**src/rtl/adc_spi_pkg.sv**
```systemverilog
// Shared types and constants for the ADC SPI reader.
package adc_spi_pkg;

    typedef enum logic [2:0] {
        IDLE,
        SETUP,
        SHIFT,
        HOLD,
        GAP
    } state_t;

    // Command word sent MSB first: start bit, single-ended bit, 3-bit channel.
    localparam logic CMD_START    = 1'b1;
    localparam logic CMD_SGL      = 1'b1;
    localparam int   CMD_BITS     = 5;

    // Leading ad_sclk periods whose ad_dout bits are not part of the result
    // (command, sample and null bit).
    localparam int   DISCARD_BITS = 7;

endpackage

```
**src/rtl/adc_sclk_gen.sv**
```systemverilog
// Serial clock generator for the ADC SPI reader.
// Produces ad_sclk (idle low) as CLK_DIV cycles low then CLK_DIV cycles high
// per period while enable is high, and counts periods starting at 1.
// low_first is high on the cycle whose closing edge starts a low half, so a
// register loaded on it changes exactly on the first low cycle.
// high_last is high during the last high cycle itself, so a register loaded
// on it samples at the end of the high half.
module adc_sclk_gen #(
    parameter int CLK_DIV = 4,
    parameter int PER_W   = 5
) (
    input  logic             clock,
    input  logic             reset,
    input  logic             enable,
    output logic             ad_sclk,
    output logic             low_first,
    output logic             high_last,
    output logic [PER_W-1:0] period
);

    localparam logic [7:0] DIV_TOP = 8'(CLK_DIV - 1);

    logic [7:0]       cnt_q, cnt_d;
    logic             sclk_q, sclk_d;
    logic             run_q, run_d;
    logic [PER_W-1:0] per_q, per_d;

    // Next half-period count, phase and period number.
    always_comb begin
        cnt_d  = cnt_q;
        sclk_d = sclk_q;
        per_d  = per_q;
        run_d  = enable;
        if (!enable) begin
            cnt_d  = DIV_TOP;
            sclk_d = 1'b0;
            per_d  = '0;
        end else if (!run_q) begin
            cnt_d  = DIV_TOP;
            sclk_d = 1'b0;
            per_d  = PER_W'(1);
        end else if (cnt_q == 8'd0) begin
            cnt_d  = DIV_TOP;
            sclk_d = ~sclk_q;
            if (sclk_q) begin
                per_d = per_q + PER_W'(1);
            end
        end else begin
            cnt_d = cnt_q - 8'd1;
        end
    end

    // Generator state registers.
    always_ff @(posedge clock or posedge reset) begin
        if (reset) begin
            cnt_q  <= DIV_TOP;
            sclk_q <= 1'b0;
            run_q  <= 1'b0;
            per_q  <= '0;
        end else begin
            cnt_q  <= cnt_d;
            sclk_q <= sclk_d;
            run_q  <= run_d;
            per_q  <= per_d;
        end
    end

    assign ad_sclk   = sclk_q;
    assign period    = per_q;
    assign high_last = run_q & sclk_q & (cnt_q == 8'd0);
    assign low_first = enable & ~sclk_d & (cnt_d == DIV_TOP);

endmodule

```
**src/rtl/adc_spi_reader.sv**
```systemverilog
// ADC SPI reader: issues a single-ended conversion command for a latched
// channel and returns the DATA_W-bit result.
// Optional build macro ADC_DOUT_SYNC_EN adds a two-flop synchronizer on ad_dout.
//
// state | meaning
// IDLE  | waiting for start, ad_cs high
// SETUP | ad_cs low, ad_sclk low, CLK_DIV cycles
// SHIFT | 7+DATA_W ad_sclk periods, command out, result in
// HOLD  | ad_sclk low, ad_cs low, CLK_DIV cycles
// GAP   | ad_cs high, busy still high, CLK_DIV cycles
module adc_spi_reader #(
    parameter int CLK_DIV = 4,
    parameter int DATA_W  = 12,
    parameter int CH_W    = 2
) (
    input  logic              clock,
    input  logic              reset,
    input  logic              start,
    input  logic [CH_W-1:0]   channel,
    output logic              busy,
    output logic              valid,
    output logic [DATA_W-1:0] data,
    output logic              ad_cs,
    output logic              ad_sclk,
    output logic              ad_din,
    input  logic              ad_dout
);

    import adc_spi_pkg::*;

    localparam int               F         = DISCARD_BITS + DATA_W;
    localparam int               PER_W     = $clog2(F + 1);
    localparam logic [7:0]       DIV_TOP   = 8'(CLK_DIV - 1);
    localparam logic [PER_W-1:0] LAST_PER  = PER_W'(F);
    localparam logic [PER_W-1:0] KEEP_FROM = PER_W'(DISCARD_BITS + 1);

    state_t              state_q, state_d;
    logic [7:0]          timer_q, timer_d;
    logic [CMD_BITS-1:0] cmd_q, cmd_d;
    logic [DATA_W-1:0]   shreg_q, shreg_d;
    logic [DATA_W-1:0]   data_q, data_d;
    logic                busy_q, busy_d;
    logic                valid_q, valid_d;
    logic                cs_q, cs_d;
    logic                din_q, din_d;

    logic                shift_run;
    logic                low_first;
    logic                high_last;
    logic [PER_W-1:0]    period;
    logic                dout_s;

`ifdef ADC_DOUT_SYNC_EN
    logic sync1_q, sync1_d;
    logic sync2_q, sync2_d;

    assign sync1_d = ad_dout;
    assign sync2_d = sync1_q;

    // Two-flop synchronizer for the converter's result line.
    always_ff @(posedge clock or posedge reset) begin
        if (reset) begin
            sync1_q <= 1'b0;
            sync2_q <= 1'b0;
        end else begin
            sync1_q <= sync1_d;
            sync2_q <= sync2_d;
        end
    end

    assign dout_s = sync2_q;
`else
    assign dout_s = ad_dout;
`endif

    // The generator runs whenever the next cycle belongs to SHIFT; this is
    // built only from registered state so it never depends on low_first.
    assign shift_run = ((state_q == SETUP) && (timer_q == 8'd0)) ||
                       ((state_q == SHIFT) && !(high_last && (period == LAST_PER)));

    adc_sclk_gen #(
        .CLK_DIV (CLK_DIV),
        .PER_W   (PER_W)
    ) u_sclk_gen (
        .clock     (clock),
        .reset     (reset),
        .enable    (shift_run),
        .ad_sclk   (ad_sclk),
        .low_first (low_first),
        .high_last (high_last),
        .period    (period)
    );

    // Next-state and registered-output logic for the conversion sequence.
    always_comb begin
        state_d = state_q;
        timer_d = timer_q;
        cmd_d   = cmd_q;
        shreg_d = shreg_q;
        data_d  = data_q;
        busy_d  = busy_q;
        valid_d = 1'b0;
        cs_d    = cs_q;
        din_d   = din_q;

        case (state_q)
            IDLE: begin
                if (start) begin
                    state_d = SETUP;
                    busy_d  = 1'b1;
                    cs_d    = 1'b0;
                    timer_d = DIV_TOP;
                    cmd_d   = {CMD_START, CMD_SGL, 3'(channel)};
                end
            end
            SETUP: begin
                if (timer_q == 8'd0) begin
                    state_d = SHIFT;
                end else begin
                    timer_d = timer_q - 8'd1;
                end
            end
            SHIFT: begin
                if (high_last) begin
                    if (period >= KEEP_FROM) begin
                        shreg_d = {shreg_q[DATA_W-2:0], dout_s};
                    end
                    if (period == LAST_PER) begin
                        state_d = HOLD;
                        timer_d = DIV_TOP;
                    end
                end
            end
            HOLD: begin
                if (timer_q == 8'd0) begin
                    state_d = GAP;
                    timer_d = DIV_TOP;
                    cs_d    = 1'b1;
                    valid_d = 1'b1;
                    data_d  = shreg_q;
                end else begin
                    timer_d = timer_q - 8'd1;
                end
            end
            GAP: begin
                if (timer_q == 8'd0) begin
                    state_d = IDLE;
                    busy_d  = 1'b0;
                end else begin
                    timer_d = timer_q - 8'd1;
                end
            end
            default: begin
                state_d = IDLE;
            end
        endcase

        // Command bits leave MSB first; zeros follow once the word is spent.
        if (low_first) begin
            din_d = cmd_q[CMD_BITS-1];
            cmd_d = {cmd_q[CMD_BITS-2:0], 1'b0};
        end
    end

    // Sequencer and output registers.
    always_ff @(posedge clock or posedge reset) begin
        if (reset) begin
            state_q <= IDLE;
            timer_q <= 8'd0;
            cmd_q   <= '0;
            shreg_q <= '0;
            data_q  <= '0;
            busy_q  <= 1'b0;
            valid_q <= 1'b0;
            cs_q    <= 1'b1;
            din_q   <= 1'b0;
        end else begin
            state_q <= state_d;
            timer_q <= timer_d;
            cmd_q   <= cmd_d;
            shreg_q <= shreg_d;
            data_q  <= data_d;
            busy_q  <= busy_d;
            valid_q <= valid_d;
            cs_q    <= cs_d;
            din_q   <= din_d;
        end
    end

    assign busy   = busy_q;
    assign valid  = valid_q;
    assign data   = data_q;
    assign ad_cs  = cs_q;
    assign ad_din = din_q;

endmodule

```
**config.mk**
```make
export PLATFORM = ihp-sg13g2
export DESIGN_NAME = adc_spi_reader
export DESIGN_NICKNAME = d
export VERILOG_FILES = /design/src/rtl/adc_spi_pkg.sv /design/src/rtl/adc_sclk_gen.sv /design/src/rtl/adc_spi_reader.sv
export SDC_FILE = /design/constraint.sdc
export NUM_CORES = 1
export LEC_CHECK = 0
export CAP_MARGIN = 30
export CORE_AREA = 30 30 136 139
export CTS_CLUSTER_DIAMETER = 200
export DETAILED_ROUTE_END_ITERATION = 16
export DIE_AREA = 0 0 166 169
export DONT_BUFFER_PORTS = 1
export REMOVE_ABC_BUFFERS = 1
export SYNTH_ARGS = -nofsm -noshare
export SYNTH_HDL_FRONTEND = slang
export SYNTH_SLANG_ARGS = --single-unit
```
**constraint.sdc**
```tcl
create_clock -name clock -period 1.4 [get_ports clock]
set_clock_uncertainty 0.05 [all_clocks]
set_input_delay 0.21 -clock clock [delete_from_list [all_inputs] [get_ports clock]]
set_output_delay 0.21 -clock clock [all_outputs]
set_load 0.005 [all_outputs]
```
==> Word level (Yosys, flattened, before mapping) <==
Index checks and enable logic that the tools add are counted.
{ "totals": {"latch_bits": 0, "word_cells": 94, "ff_bits": 59, "mem_count": 0, "mem_bits_ro": 0, "ram_bits": 0} }
{ "op_classes": {"muxes": 34, "div_mod_pow": 0, "add_sub_neg": 3, "shift": 0, "bitwise_logic": 6, "reduce_logical": 22, "eq_ne": 15, "magnitude_cmp": 1, "n_mul": 0} }
{ "op_table": {"columns": ["operator", "count"], "rows": [
  ["two-way mux 8 bit", 8],
  ["two-way mux 5 bit", 7],
  ["one-hot mux 8 bit (4 select lines)", 1],
  ["two-way mux 3 bit", 6],
  ["zero test 8 bit", 2],
  ["subtractor 8 x 1 -> 8 bit, second input constant", 2],
  ["one-hot mux 3 bit (5 select lines)", 1],
  ["inequality test 2 bit, second input constant", 5],
  ["two-way mux 1 bit", 9],
  ["AND reduction 3 bit", 3],
  ["equality test 8 x 2 -> 1 bit, second input constant", 1],
  ["nonzero test 2 bit", 4],
  ["equality test 3 x 2 -> 1 bit, second input constant", 2],
  ["inequality test 3 bit, second input constant", 2],
  ["AND reduction 2 bit", 3],
  ["AND reduction 6 bit", 1],
  ["adder 5 x 1 -> 5 bit, second input constant", 1],
  ["equality test 5 bit, second input constant", 1],
  [">= comparator 5 x 4 -> 1 bit, second input constant", 1],
  ["AND reduction 5 bit", 1],
  ["AND 1 bit", 4],
  ["inequality test 2 x 1 -> 1 bit, second input constant", 2],
  ["one-hot mux 1 bit (2 select lines)", 2],
  ["nonzero test 4 bit", 1],
  ["8 further kinds", 11]
]} }

==> Longest topological paths before layout <==
Gate-level depths: netlist (run 1).
{ "logic_depth": {"depth_word": 12, "mapped_depth": 7, "mapped_depth_nobuf": 5} }

==> Cells and area by module <==
From an unflattened synthesis (run 1), not the netlist that was laid out.
{ "hier_totals": {"hier_cells": 244, "hier_area_um2": 4893.3} }
{ "by_module_without_submodules": {"columns": ["module", "area_each_um2", "seq_area_each_um2", "cells_per_inst", "n_inst"], "rows": [
  ["adc_spi_reader", 3538.0, 2155.5, 169, 1],
  ["adc_sclk_gen", 1355.4, 734.8, 75, 1]
]} }

==> Least setup slack after synthesis (run 1) <==
No wires, ideal clock.
{ "synth_timing": {"kind": "register -> register", "from": "register u_sclk_gen.cnt_q[3]", "to": "register cmd_q[3]", "t_arrival_ns": 1.238, "path_stages_with_launch": 7, "slack_ns": -0.009, "required_time_ns": 1.228, "setup_time_ns": 0.122, "cell_sequence": "dfrbpq_1 > or3_1 > nor3_1 > a221oi_1 > a221oi_1 > buf_4 > mux2_1"} }
{ "synth_via": {"elab_chain_cells": 12} }
{ "synth_lines": {"columns": ["item", "line", "text"], "rows": [
  ["start, declared", "adc_sclk_gen.sv:23", "logic [7:0] cnt_q, cnt_d;"],
  ["start signal, assigned", "adc_sclk_gen.sv:61", "cnt_q <= cnt_d;"],
  ["parallel branches: the longest is 9 deep, another holds subtractor 8 x 1 -> 8 bit", null, null],
  ["AND 1 bit (*)", "adc_sclk_gen.sv:71", "assign low_first = enable & ~sclk_d & (cnt_d == DIV_TOP);"],
  ["nonzero test 2 bit (no line)", null, null],
  ["AND reduction 2 bit (no line)", null, null],
  ["end signal, assigned", "adc_spi_reader.sv:180", "cmd_q <= cmd_d;"],
  ["end, declared", "adc_spi_reader.sv:39", "logic [CMD_BITS-1:0] cmd_q, cmd_d;"]
]} }
Every way passes the cells marked *.
A chain may end at the register's enable or synchronous reset.

==> Worst setup path after layout (run 1) <==
{ "layout_timing": {"from": "register timer_q[1]", "to": "register cmd_q[2]"} }
{ "layout_via": {"elab_chain_cells": 9} }
{ "layout_lines": {"columns": ["item", "line", "text"], "rows": [
  ["start, declared", "adc_spi_reader.sv:38", "logic [7:0] timer_q, timer_d;"],
  ["start signal, assigned", "adc_spi_reader.sv:179", "timer_q <= timer_d;"],
  ["zero test 8 bit (*)", "adc_spi_reader.sv:78", "assign shift_run = ((state_q == SETUP) && (timer_q == 8'd0)) ||"],
  ["logical AND 1 bit (*)", "adc_spi_reader.sv:78", null],
  ["logical OR 1 bit (*)", "adc_spi_reader.sv:78", null],
  ["parallel branches: the longest is 3 deep, another holds two-way mux 8 bit", null, null],
  ["AND 1 bit (*)", "adc_sclk_gen.sv:71", null],
  ["nonzero test 2 bit (no line)", null, null],
  ["AND reduction 2 bit (no line)", null, null]
]} }
Marks and branches as above.

==> flow_summary.ini, run 1 <==
[critical_path]
critPathMaxFanout = 6
arrival_ns = 1.49
worst-path-buf-inv = 1
path_class = reg -> reg
critical_path.top_delay_family = simple AND/OR/NAND/NOR gates
critPathMaxStageDelay_ns = 0.19
endpoint_kind = register
cp_cell_sequence = nor4_2 > and2_2 > nand3_1 > a221oi_1 > buf_4 > mux2_1
startpoint_type = register
crit_slowest_cell = dfrbpq_2
crit_required_ns = 1.56

[floorplanning]
die_w_microns = 166
row_count = 28
die_h_microns = 169
dieArea_sq_um = 28100
num_tap_cells = 0
initial_core_util_pct = 43.7
pin_count = 23
fp.coreArea_sq_um = 11200

[finish]
area_delta_synth_final_pct = 16.5
multiInputGateArea_sq_um = 1850
fin_nets = 308
final_cell_mix = 58 x dfrbpq_1, 32 x buf_1, 30 x mux2_1
fillCellCount = 609
antenna_cells = 0
fin_area_sq_um = 5690
drive_above_1_share_pct = 12.8
final_common_cell = dfrbpq_1
regArea_sq_um = 2890

[detailed_routing]
wl_metal3_microns = 3310
wl_per_cell_microns = 24.2
vias = 1872
routed_wl_microns = 7370
postRouteAntennaNets = 0
wl_metal4_microns = 86
drt_iter0_drc = 96
drtPass1Iterations = 4
wl_metal2_microns = 3980
drc = 0
via_per_inst = 6.14

[cts]
clockRootBuffer = buf_4
clock_latency_ns = 0.33
clk_path_buf_depth = 2
cts_tree = done
path_clk_slew_ns = 0.03
numCtsBuffers = 17
cts_sinks = 59
htree_num_levels = 4

[yosys]
ys_seq_area_share_pct = 59.2
synth_area_sq_um = 4880
ys_ff_latch = 59
syn-instance-count = 244
synth.avg_cell_area_sq_um = 20.0
synth_flop_cell = dfrbpq_1
synth.distinct_cells = 29
yosys_warnings = 1

[global_route]
grt_max_degree = 17
grt_usage_pct = 3.75
grt_pass1_vias = 1880
antenna_found_initial = 0
grt_pass1_wl_microns = 11800
grt_remaining_overflow = 0

[status]
outcome = finished with violations
violations = fanout limit

[sta]
drv_fanout = 1
worst_hold_slack_ns = 0.0554
rsz0062_at_grt = true
finalHoldViolations = 0
period_minus_slack_ns = 1.33
fmax_ghz = 0.749
final.period_utilization_pct = 95.3
maxSlewHeadroom_pct = 91.2
final-setup-viol-count = 0
slew_viol_final = 0
tightest_slew_ns = 0.221

[run]
cap_violations = 0

[power]
peakVddDrop_uv = 6910
powerDensity_nw_per_um2 = 794
power.leakage_nw = 379

[placed_design]
dp_hpwl_microns = 5600
place.gp.congestion = 0.496
dpl_cell_area_sq_um = 5160
port_buffers = 0

[hold_path]
hp-class = in -> reg
==> timing repair <==
item | in CTS | in global routing
setup buffers | 0 | 7
endpoints found under the hold margin | 2 | 0
hold buffers | 2 | 0
setup endpoints to repair | 0 | 22
gates resized for setup | 0 | 7
==> path summary, 6_finish.rpt <==
check / cells after the start / startpoint / slack, ns / to
min: 2 / channel[1] / 0.06 / cmd_q[1]
max reg2reg: 6 / timer_q[1] / 0.07 / cmd_q[2]
min in group asynchronous: 1 / reset / 0.10 / timer_q[3]
min reg2reg: 2 / timer_q[7] / 0.23 / timer_q[7]
max: 6 / timer_q[1] / 0.07 / cmd_q[2]
max in group asynchronous: 3 / reset / 0.82 / data[6]
==> cell families after synthesis <==
kind of cell | Yosys count | share of synthesized area (%)
simple gates | 84 | 16.2
buf+inv | 26 | 3.38
mux | 30 | 11.1
xor+xnor | 9 | 2.67
compound gates | 36 | 7.46
flops | 59 | 59.2
==> state kept, by name, indices dropped and copies added, names as in the netlist <==
name	cells
u_sclk_gen.cnt_q	8
cmd_q	5
timer_q	8
valid	1
ad_din	1
data	12
u_sclk_gen.ad_sclk	1
u_sclk_gen.period	5
busy	1
state_q	3
ad_cs	1
u_sclk_gen.run_q	1
shreg_q	12
==> through the flow <==
stage | cells | util, % | TNS (ns) | total power, W | worst slack (ns)
floorplan | 235 | - | -9.49 | 0.00304 | -0.171
global placement | 274 | 46.2 | 0 | 0.00318 | 0.0705
detailed placement | 274 | 46.2 | 0 | 0.00320 | 0.0518
CTS | 298 | 50.2 | 0 | 0.00454 | 0.0460
global route | 305 | 50.9 | -0.132 | 0.00471 | -0.0323
finish | 305 | 50.9 | 0 | 0.00452 | 0.0656
==> Yosys cell counts (2+ instances only) <==
library cell,n,share of area (%)
xnor2_1,4,1.2
o21ai_1,14,2.6
and3_1,3,0.78
dfrbpq_1,59,59
nand4_1,2,0.45
nor4_2,3,1.3
or2_1,2,0.37
and2_1,6,1.1
nor2_1,16,2.4
mux2_1,30,11
nor4_1,2,0.45
nor2b_1,3,0.56
nand2_1,17,2.5
nand2b_1,8,1.5
inv_1,17,1.9
a22oi_1,6,1.3
buf_1,8,1.2
nand3b_1,4,1.0
nand3_1,9,1.7
a21oi_1,10,1.9
xor2_1,5,1.5
nor3_1,5,0.93
a221oi_1,3,0.89
a21o_1,3,0.78
==> cell type report <==
cell class	instances	area share, %
Inverter	17	1.63
Sequential cell	59	50.8
Clock inverter	5	0.478
Timing Repair Buffer	48	7.68
Clock buffer	17	6.89
Multi-Input combinational cell	159	32.5
==> report_power, final <==
group          switching [W]  internal, W
logic               0.000257     0.000234
registers           0.000109      0.00258
clock network       0.000465     0.000869
==> per-layer routing <==
layer / track usage, % / vias up / part of all wire (%)
Metal1: - / 1019 / -
Metal2: 9.08 / 822 / 54
Metal3: 6.25 / 31 / 45
Metal4: 0 / 0 / 1.2
Metal5: 0 / - / 0
==> worst register-to-register path: stages (launching register included) <==
cell and delay [ns]:
dfrbpq_2 0.19, nor4_2 0.19, and2_2 0.16, nand3_1 0.13, a221oi_1 0.18, buf_4 0.16, mux2_1 0.16
Power figures use the tool's default switching activity.
==> run 2: changes to the inputs <==
Settings changed: CORE_AREA 30 30 136 139 to 30 30 177 180, DIE_AREA 0 0 166 169 to 0 0 207 210, SYNTH_HIERARCHICAL set to 1.
==> run 2 against run 1 <==
  * The flow finishes with violations (fanout limit, setup timing)
  * Sequential cell count unchanged
  * Power grew 2.5%
  * Via count rose by 6.8%
  * Fmax decreased by 28%
  * Global-route usage decreased by 0.93 points
  * Register-to-register slack got worse by 0.53 ns
  * Clock-buffer cell count did not move
  * Critical path type unchanged
  * Largest power group is now the clock network
==> flow_summary.ini, run 2 <==
[status]
outcome = finished with violations
violations = fanout limit, setup timing

[sta]
final.period_utilization_pct = 133
finalHoldViolations = 0
fmax_ghz = 0.537
period_minus_slack_ns = 1.86
final-setup-viol-count = 22
slew_viol_final = 0
tightest_slew_ns = 0.324
drv_fanout = 1
rsz0062_at_grt = true
maxSlewHeadroom_pct = 87.1
fin_ws_ns = -0.463

[yosys]
synth.distinct_cells = 34
yosys_warnings = 4
synth.avg_cell_area_sq_um = 20.1
ys_ff_latch = 59
synth_flop_cell = dfrbpq_1
synth_area_sq_um = 4890
syn-instance-count = 244
yosys.area.top_type = dfrbpq_1
yosys-top-cells-count = 59 x dfrbpq_1, 25 x mux2_1, 19 x nor2_1
synth_top_area_share_pct = 59.1
ys_seq_area_share_pct = 59.1
synth_most_common_cell = dfrbpq_1
ys_top_cells_by_area = dfrbpq_1 59%, mux2_1 9.3%, nor2_1 2.8%

[detailed_routing]
wl_per_cell_microns = 25.1
drtPass1Iterations = 4
postRouteAntennaNets = 0
via_per_inst = 5.92
vias = 2000
routed_wl_microns = 8490
drc = 0
drt_iter0_drc = 91

[critical_path]
reg2reg_from = u_sclk_gen/cnt_q[4]
startpoint_type = register
critPathMaxFanout = 7
arrival_ns = 1.98
crit_path_start = u_sclk_gen/cnt_q[4]
path_class = reg -> reg
critical_path.endpoint = cmd_q[2]
r2r_end = cmd_q[2]
endpoint_kind = register
crit_required_ns = 1.52
r2r.worst_path.cells = 15
r2r_slack_ns = -0.46

[finish]
fillCellCount = 1434
drive_above_1_share_pct = 18.0
regArea_sq_um = 2890
antenna_cells = 0
final_cell_mix = 61 x buf_1, 58 x dfrbpq_1, 25 x mux2_1
multiInputGateArea_sq_um = 1910
final_common_cell = buf_1
post-route-util_pct = 29.4
fin_nets = 341
area_delta_synth_final_pct = 29.6

[floorplanning]
dieArea_sq_um = 43500
initial_core_util_pct = 22.7
pin_count = 23
num_tap_cells = 0
fp.coreArea_sq_um = 21600
row_count = 39
die_w_microns = 207
die_h_microns = 210

[placed_design]
dp_hpwl_microns = 6390
place_ws_ns = -0.553
place.gp.congestion = 0.486
port_buffers = 0

[global_route]
antenna_found_initial = 0
grt_pass1_wl_microns = 13700
grt_max_degree = 17
grt_pass1_vias = 2154
grt_usage_pct = 2.82
grt_remaining_overflow = 0

[power]
powerDensity_nw_per_um2 = 730
peakVddDrop_uv = 17900
power.leakage_nw = 990

[hold_path]
hp-class = in -> reg

[cts]
numCtsBuffers = 17
htree_num_levels = 4
cts_tree = done
clk_path_buf_depth = 2
path_clk_slew_ns = 0.03
cts_sinks = 59
clock_latency_ns = 0.29
clockRootBuffer = buf_8

[run]
cap_violations = 0
run 2: worst min-delay path by stage:
stage / startpoint / cells past startpoint / to
detailed placement: cmd_q[0] / 2 / cmd_q[1]
floorplan: cmd_q[0] / 2 / cmd_q[1]
finish: channel[1] / 2 / cmd_q[1]
global route: channel[1] / 2 / cmd_q[1]
global placement: cmd_q[0] / 2 / cmd_q[1]
CTS: channel[1] / 2 / cmd_q[1]
run 2: layout make-up:
cell class                 instances  share of cell area [%]
clock buffer                      17                    11.8
inverter                          18                    1.63
timing repair buffer              79                    10.5
multi-input combinational        160                    30.0
clock inverter                     5                   0.429
sequential                        59                    45.6
run 2: critical path: stages (launching register included):
cell and delay, ns:
dfrbpq_2 0.18, or4_1 0.23, nor3_2 0.11, and2_1 0.12
nand3_1 0.08, nand3_1 0.06, a21oi_2 0.07, buf_2 0.09
nand2_2 0.05, nor2_2 0.03, mux2_2 0.14, nor4_2 0.12
buf_2 0.15, buf_2 0.10, nor3_2 0.04, a21o_1 0.12
run 2: timing repair:
item                                    4_1_cts  5_1_grt
endpoints found under the setup margin       39       40
setup buffers                                 9        4
hold endpoints to repair                      2        0
pin swaps                                     7        6
resized for setup                             9       17
cloned                                        0        0
hold buffers                                  2        0
run 2: power by group:
| group | internal (W) | switching [W] |
|---|---|---|
| Clock | 0.00172 | 0.000616 |
| Combinational | 0.0000118 | 0.0000278 |
| Sequential | 0.00226 | 0.00000238 |
| Total | 0.00398 | 0.000646 |
run 2: through the flow:
step | TNS, ns | area [sq um] | hold slack (ns) | std cells | total power, W
2_1_floorplan | -11.64 | 4810 | 0.214 | 237 | 0.00230
3_3_place_gp | -3.36 | 5330 | 0.229 | 305 | 0.00231
3_5_place_dp | -4.98 | 5330 | 0.232 | 305 | 0.00231
4_1_cts | -2.84 | 6250 | 0.00770 | 337 | 0.00468
5_1_grt | -6.27 | 6340 | 0.00718 | 338 | 0.00476
6_report | -3.49 | 6340 | 0.0186 | 338 | 0.00463
run 2: logic make-up after synthesis:
family | Yosys count | share of synthesized area (%)
compound gates | 37 | 7.64
buf+inv | 25 | 3.71
xor+xnor | 9 | 2.67
flops | 59 | 59.1
simple gates | 87 | 16.8
mux | 27 | 10.1
run 2: layer usage:
layer	up-vias	global-route usage, %	wire, microns
Metal5	-	0	24
Metal1	1075	-	-
Metal3	28	4.63	3780
Metal4	4	0	129
Metal2	893	6.84	4560
==> run 3: changes to the inputs <==
--- a/config.mk
+++ b/config.mk
@@ -12,4 +12,5 @@
 export DIE_AREA = 0 0 207 210
 export DONT_BUFFER_PORTS = 1
+export GPL_ROUTABILITY_DRIVEN = 0
 export REMOVE_ABC_BUFFERS = 1
 export SYNTH_ARGS = -nofsm -noshare
--- a/constraint.sdc
+++ b/constraint.sdc
@@ -3,3 +3,3 @@
 set_input_delay 0.21 -clock clock [delete_from_list [all_inputs] [get_ports clock]]
 set_output_delay 0.21 -clock clock [all_outputs]
-set_load 0.005 [all_outputs]
+set_load 0.02 [all_outputs]
==> run 3 against run 2 <==
  * The flow still finishes with violations (fanout limit, setup timing)
  * Routed wire length decreased by 3.5%
  * Clock power about the same
  * Worst hold slack improved by 0.024 ns
  * Setup slack improved by 0.11 ns
  * Sequential share of layout area increased by 0.74 points
  * Global-route usage decreased by 0.15 points
  * Critical path depth decreased by 2
  * Largest cell class unchanged
  * Largest power group unchanged
  * Highest routed layer is now Metal4
==> flow_summary.ini, run 3 (synthesis gave the netlist of run 2 again) <==
[status]
outcome = finished with violations
violations = fanout limit, setup timing

[detailed_routing]
routed_wl_microns = 8190
wl_metal3_microns = 3680
drt_iter0_drc = 85
wl_per_cell_microns = 24.7
wl_metal4_microns = 142
vias = 1938
drtPass1Iterations = 4
postRouteAntennaNets = 0
drc = 0
wl_metal2_microns = 4370
via_per_inst = 5.85

[cts]
cts_sinks = 59
htree_num_levels = 4
clockRootBuffer = buf_8
cts_tree = done
clock_latency_ns = 0.29
clk_path_buf_depth = 2
numCtsBuffers = 17
path_clk_slew_ns = 0.03

[global_route]
grt_pass1_vias = 2076
antenna_found_initial = 0
grt_usage_pct = 2.67
grt_max_degree = 17
grt_remaining_overflow = 0
grt_pass1_wl_microns = 13200

[critical_path]
critPathMaxStageDelay_ns = 0.23
path_class = reg -> reg
startpoint_type = register
endpoint_kind = register
path_depth = 13
crit_slowest_cell = or4_1
worst-path-buf-inv = 2
path_common_cell = nand3_1
critPathMaxFanout = 8
cp_cell_sequence = or4_1 > nor3_2 > and2_1 > nand3_1 > nand3_1 > a21oi_2 > buf_2 > nand2_2 > nor2_2 > mux2_2 > nor4_2 > buf_4 > mux2_1
r2r.worst_path.cells = 13
crit_required_ns = 1.52
arrival_ns = 1.87
critical_path.top_delay_family = simple AND/OR/NAND/NOR gates

[power]
finalPower_w = 0.00462
peakVddDrop_uv = 12000
power.leakage_nw = 1000
p_int_w = 0.00398
switching_share_pct = 13.7
powerDensity_nw_per_um2 = 740
p_comb_share_pct = 0.9
switchingPower_w = 0.000632
clkPwrFrac_pct = 50.2
seqPwrFrac_pct = 48.9

[floorplanning]
dieArea_sq_um = 43500
num_tap_cells = 0
die_h_microns = 210
initial_core_util_pct = 22.7
row_count = 39
fp.coreArea_sq_um = 21600
pin_count = 23
die_w_microns = 207

[placed_design]
dp_hpwl_microns = 6340
port_buffers = 0

[sta]
maxSlewHeadroom_pct = 88.1
drv_fanout = 1
finalHoldViolations = 0
final.period_utilization_pct = 125
fmax_ghz = 0.569
rsz0062_at_grt = true
fin_ws_ns = -0.356
final-setup-viol-count = 12
tightest_slew_ns = 0.298
period_minus_slack_ns = 1.76
worst_hold_slack_ns = 0.0425
slew_viol_final = 0

[finish]
final_cell_mix = 59 x dfrbpq_1, 58 x buf_1, 25 x mux2_1
final_common_cell = dfrbpq_1
fin_nets = 334
antenna_cells = 0
area_delta_synth_final_pct = 27.4
post-route-util_pct = 28.9
drive_above_1_share_pct = 15.4

[hold_path]
hp-class = in -> reg
hold_depth = 2

[run]
cap_violations = 0
-- run 3: per-layer routing --
layer,track usage (%),share of wire (%)
Metal5,0,0
Metal4,0.0298,1.7
Metal3,4.39,45
Metal2,6.45,53
-- run 3: what timing repair did --
item	4_1_cts	5_1_grt
gates resized for setup	8	7
setup buffers	10	0
pin swaps	12	0
cloned	0	0
setup endpoints to repair	39	45
hold endpoints to repair	2	1
hold buffers	2	1
-- run 3: layout make-up --
type,instances,area [sq um]
clock buffers,17,749
inverters,18,99.8
clock inverters,5,27.2
flip-flops and latches,59,2890
multi-input cells,160,1880
repair buffers,72,590
fillers,1409,15300
-- run 3: final timing paths --
check / from / end / slack [ns]
max reg2reg: u_sclk_gen/cnt_q[3] / ad_din / -0.36
min reg2reg: cmd_q[0] / cmd_q[1] / 0.24
max: u_sclk_gen/cnt_q[3] / ad_din / -0.36
min in group asynchronous: reset / state_q[1] / 0.10
max in group asynchronous: reset / shreg_q[0] / 0.78
min: channel[1] / cmd_q[1] / 0.04
-- run 3: per-stage QoR --
step                      instance area [sq um]  setup TNS, ns  worst slack [ns]  instances
final                                      6240          -2.18            -0.356        331
after global routing                       6240          -5.61            -0.521        331
after CTS                                  6190          -2.34            -0.382        330
after detailed placement                   5320          -5.20            -0.532        303
after global placement                     5320          -3.34            -0.395        303
after floorplan                            4810         -11.64            -0.857        237
-- run 3: power groups by stage --
stage | Sequential, W | Clock [W] | Combinational, W
2_1_floorplan | 0.00228 | 0 | 0.0000222
3_3_place_gp | 0.00228 | 0 | 0.0000339
3_5_place_dp | 0.00228 | 0 | 0.0000349
4_1_cts | 0.00226 | 0.00235 | 0.0000396
5_1_grt | 0.00226 | 0.00242 | 0.0000456
6_report | 0.00226 | 0.00232 | 0.0000406
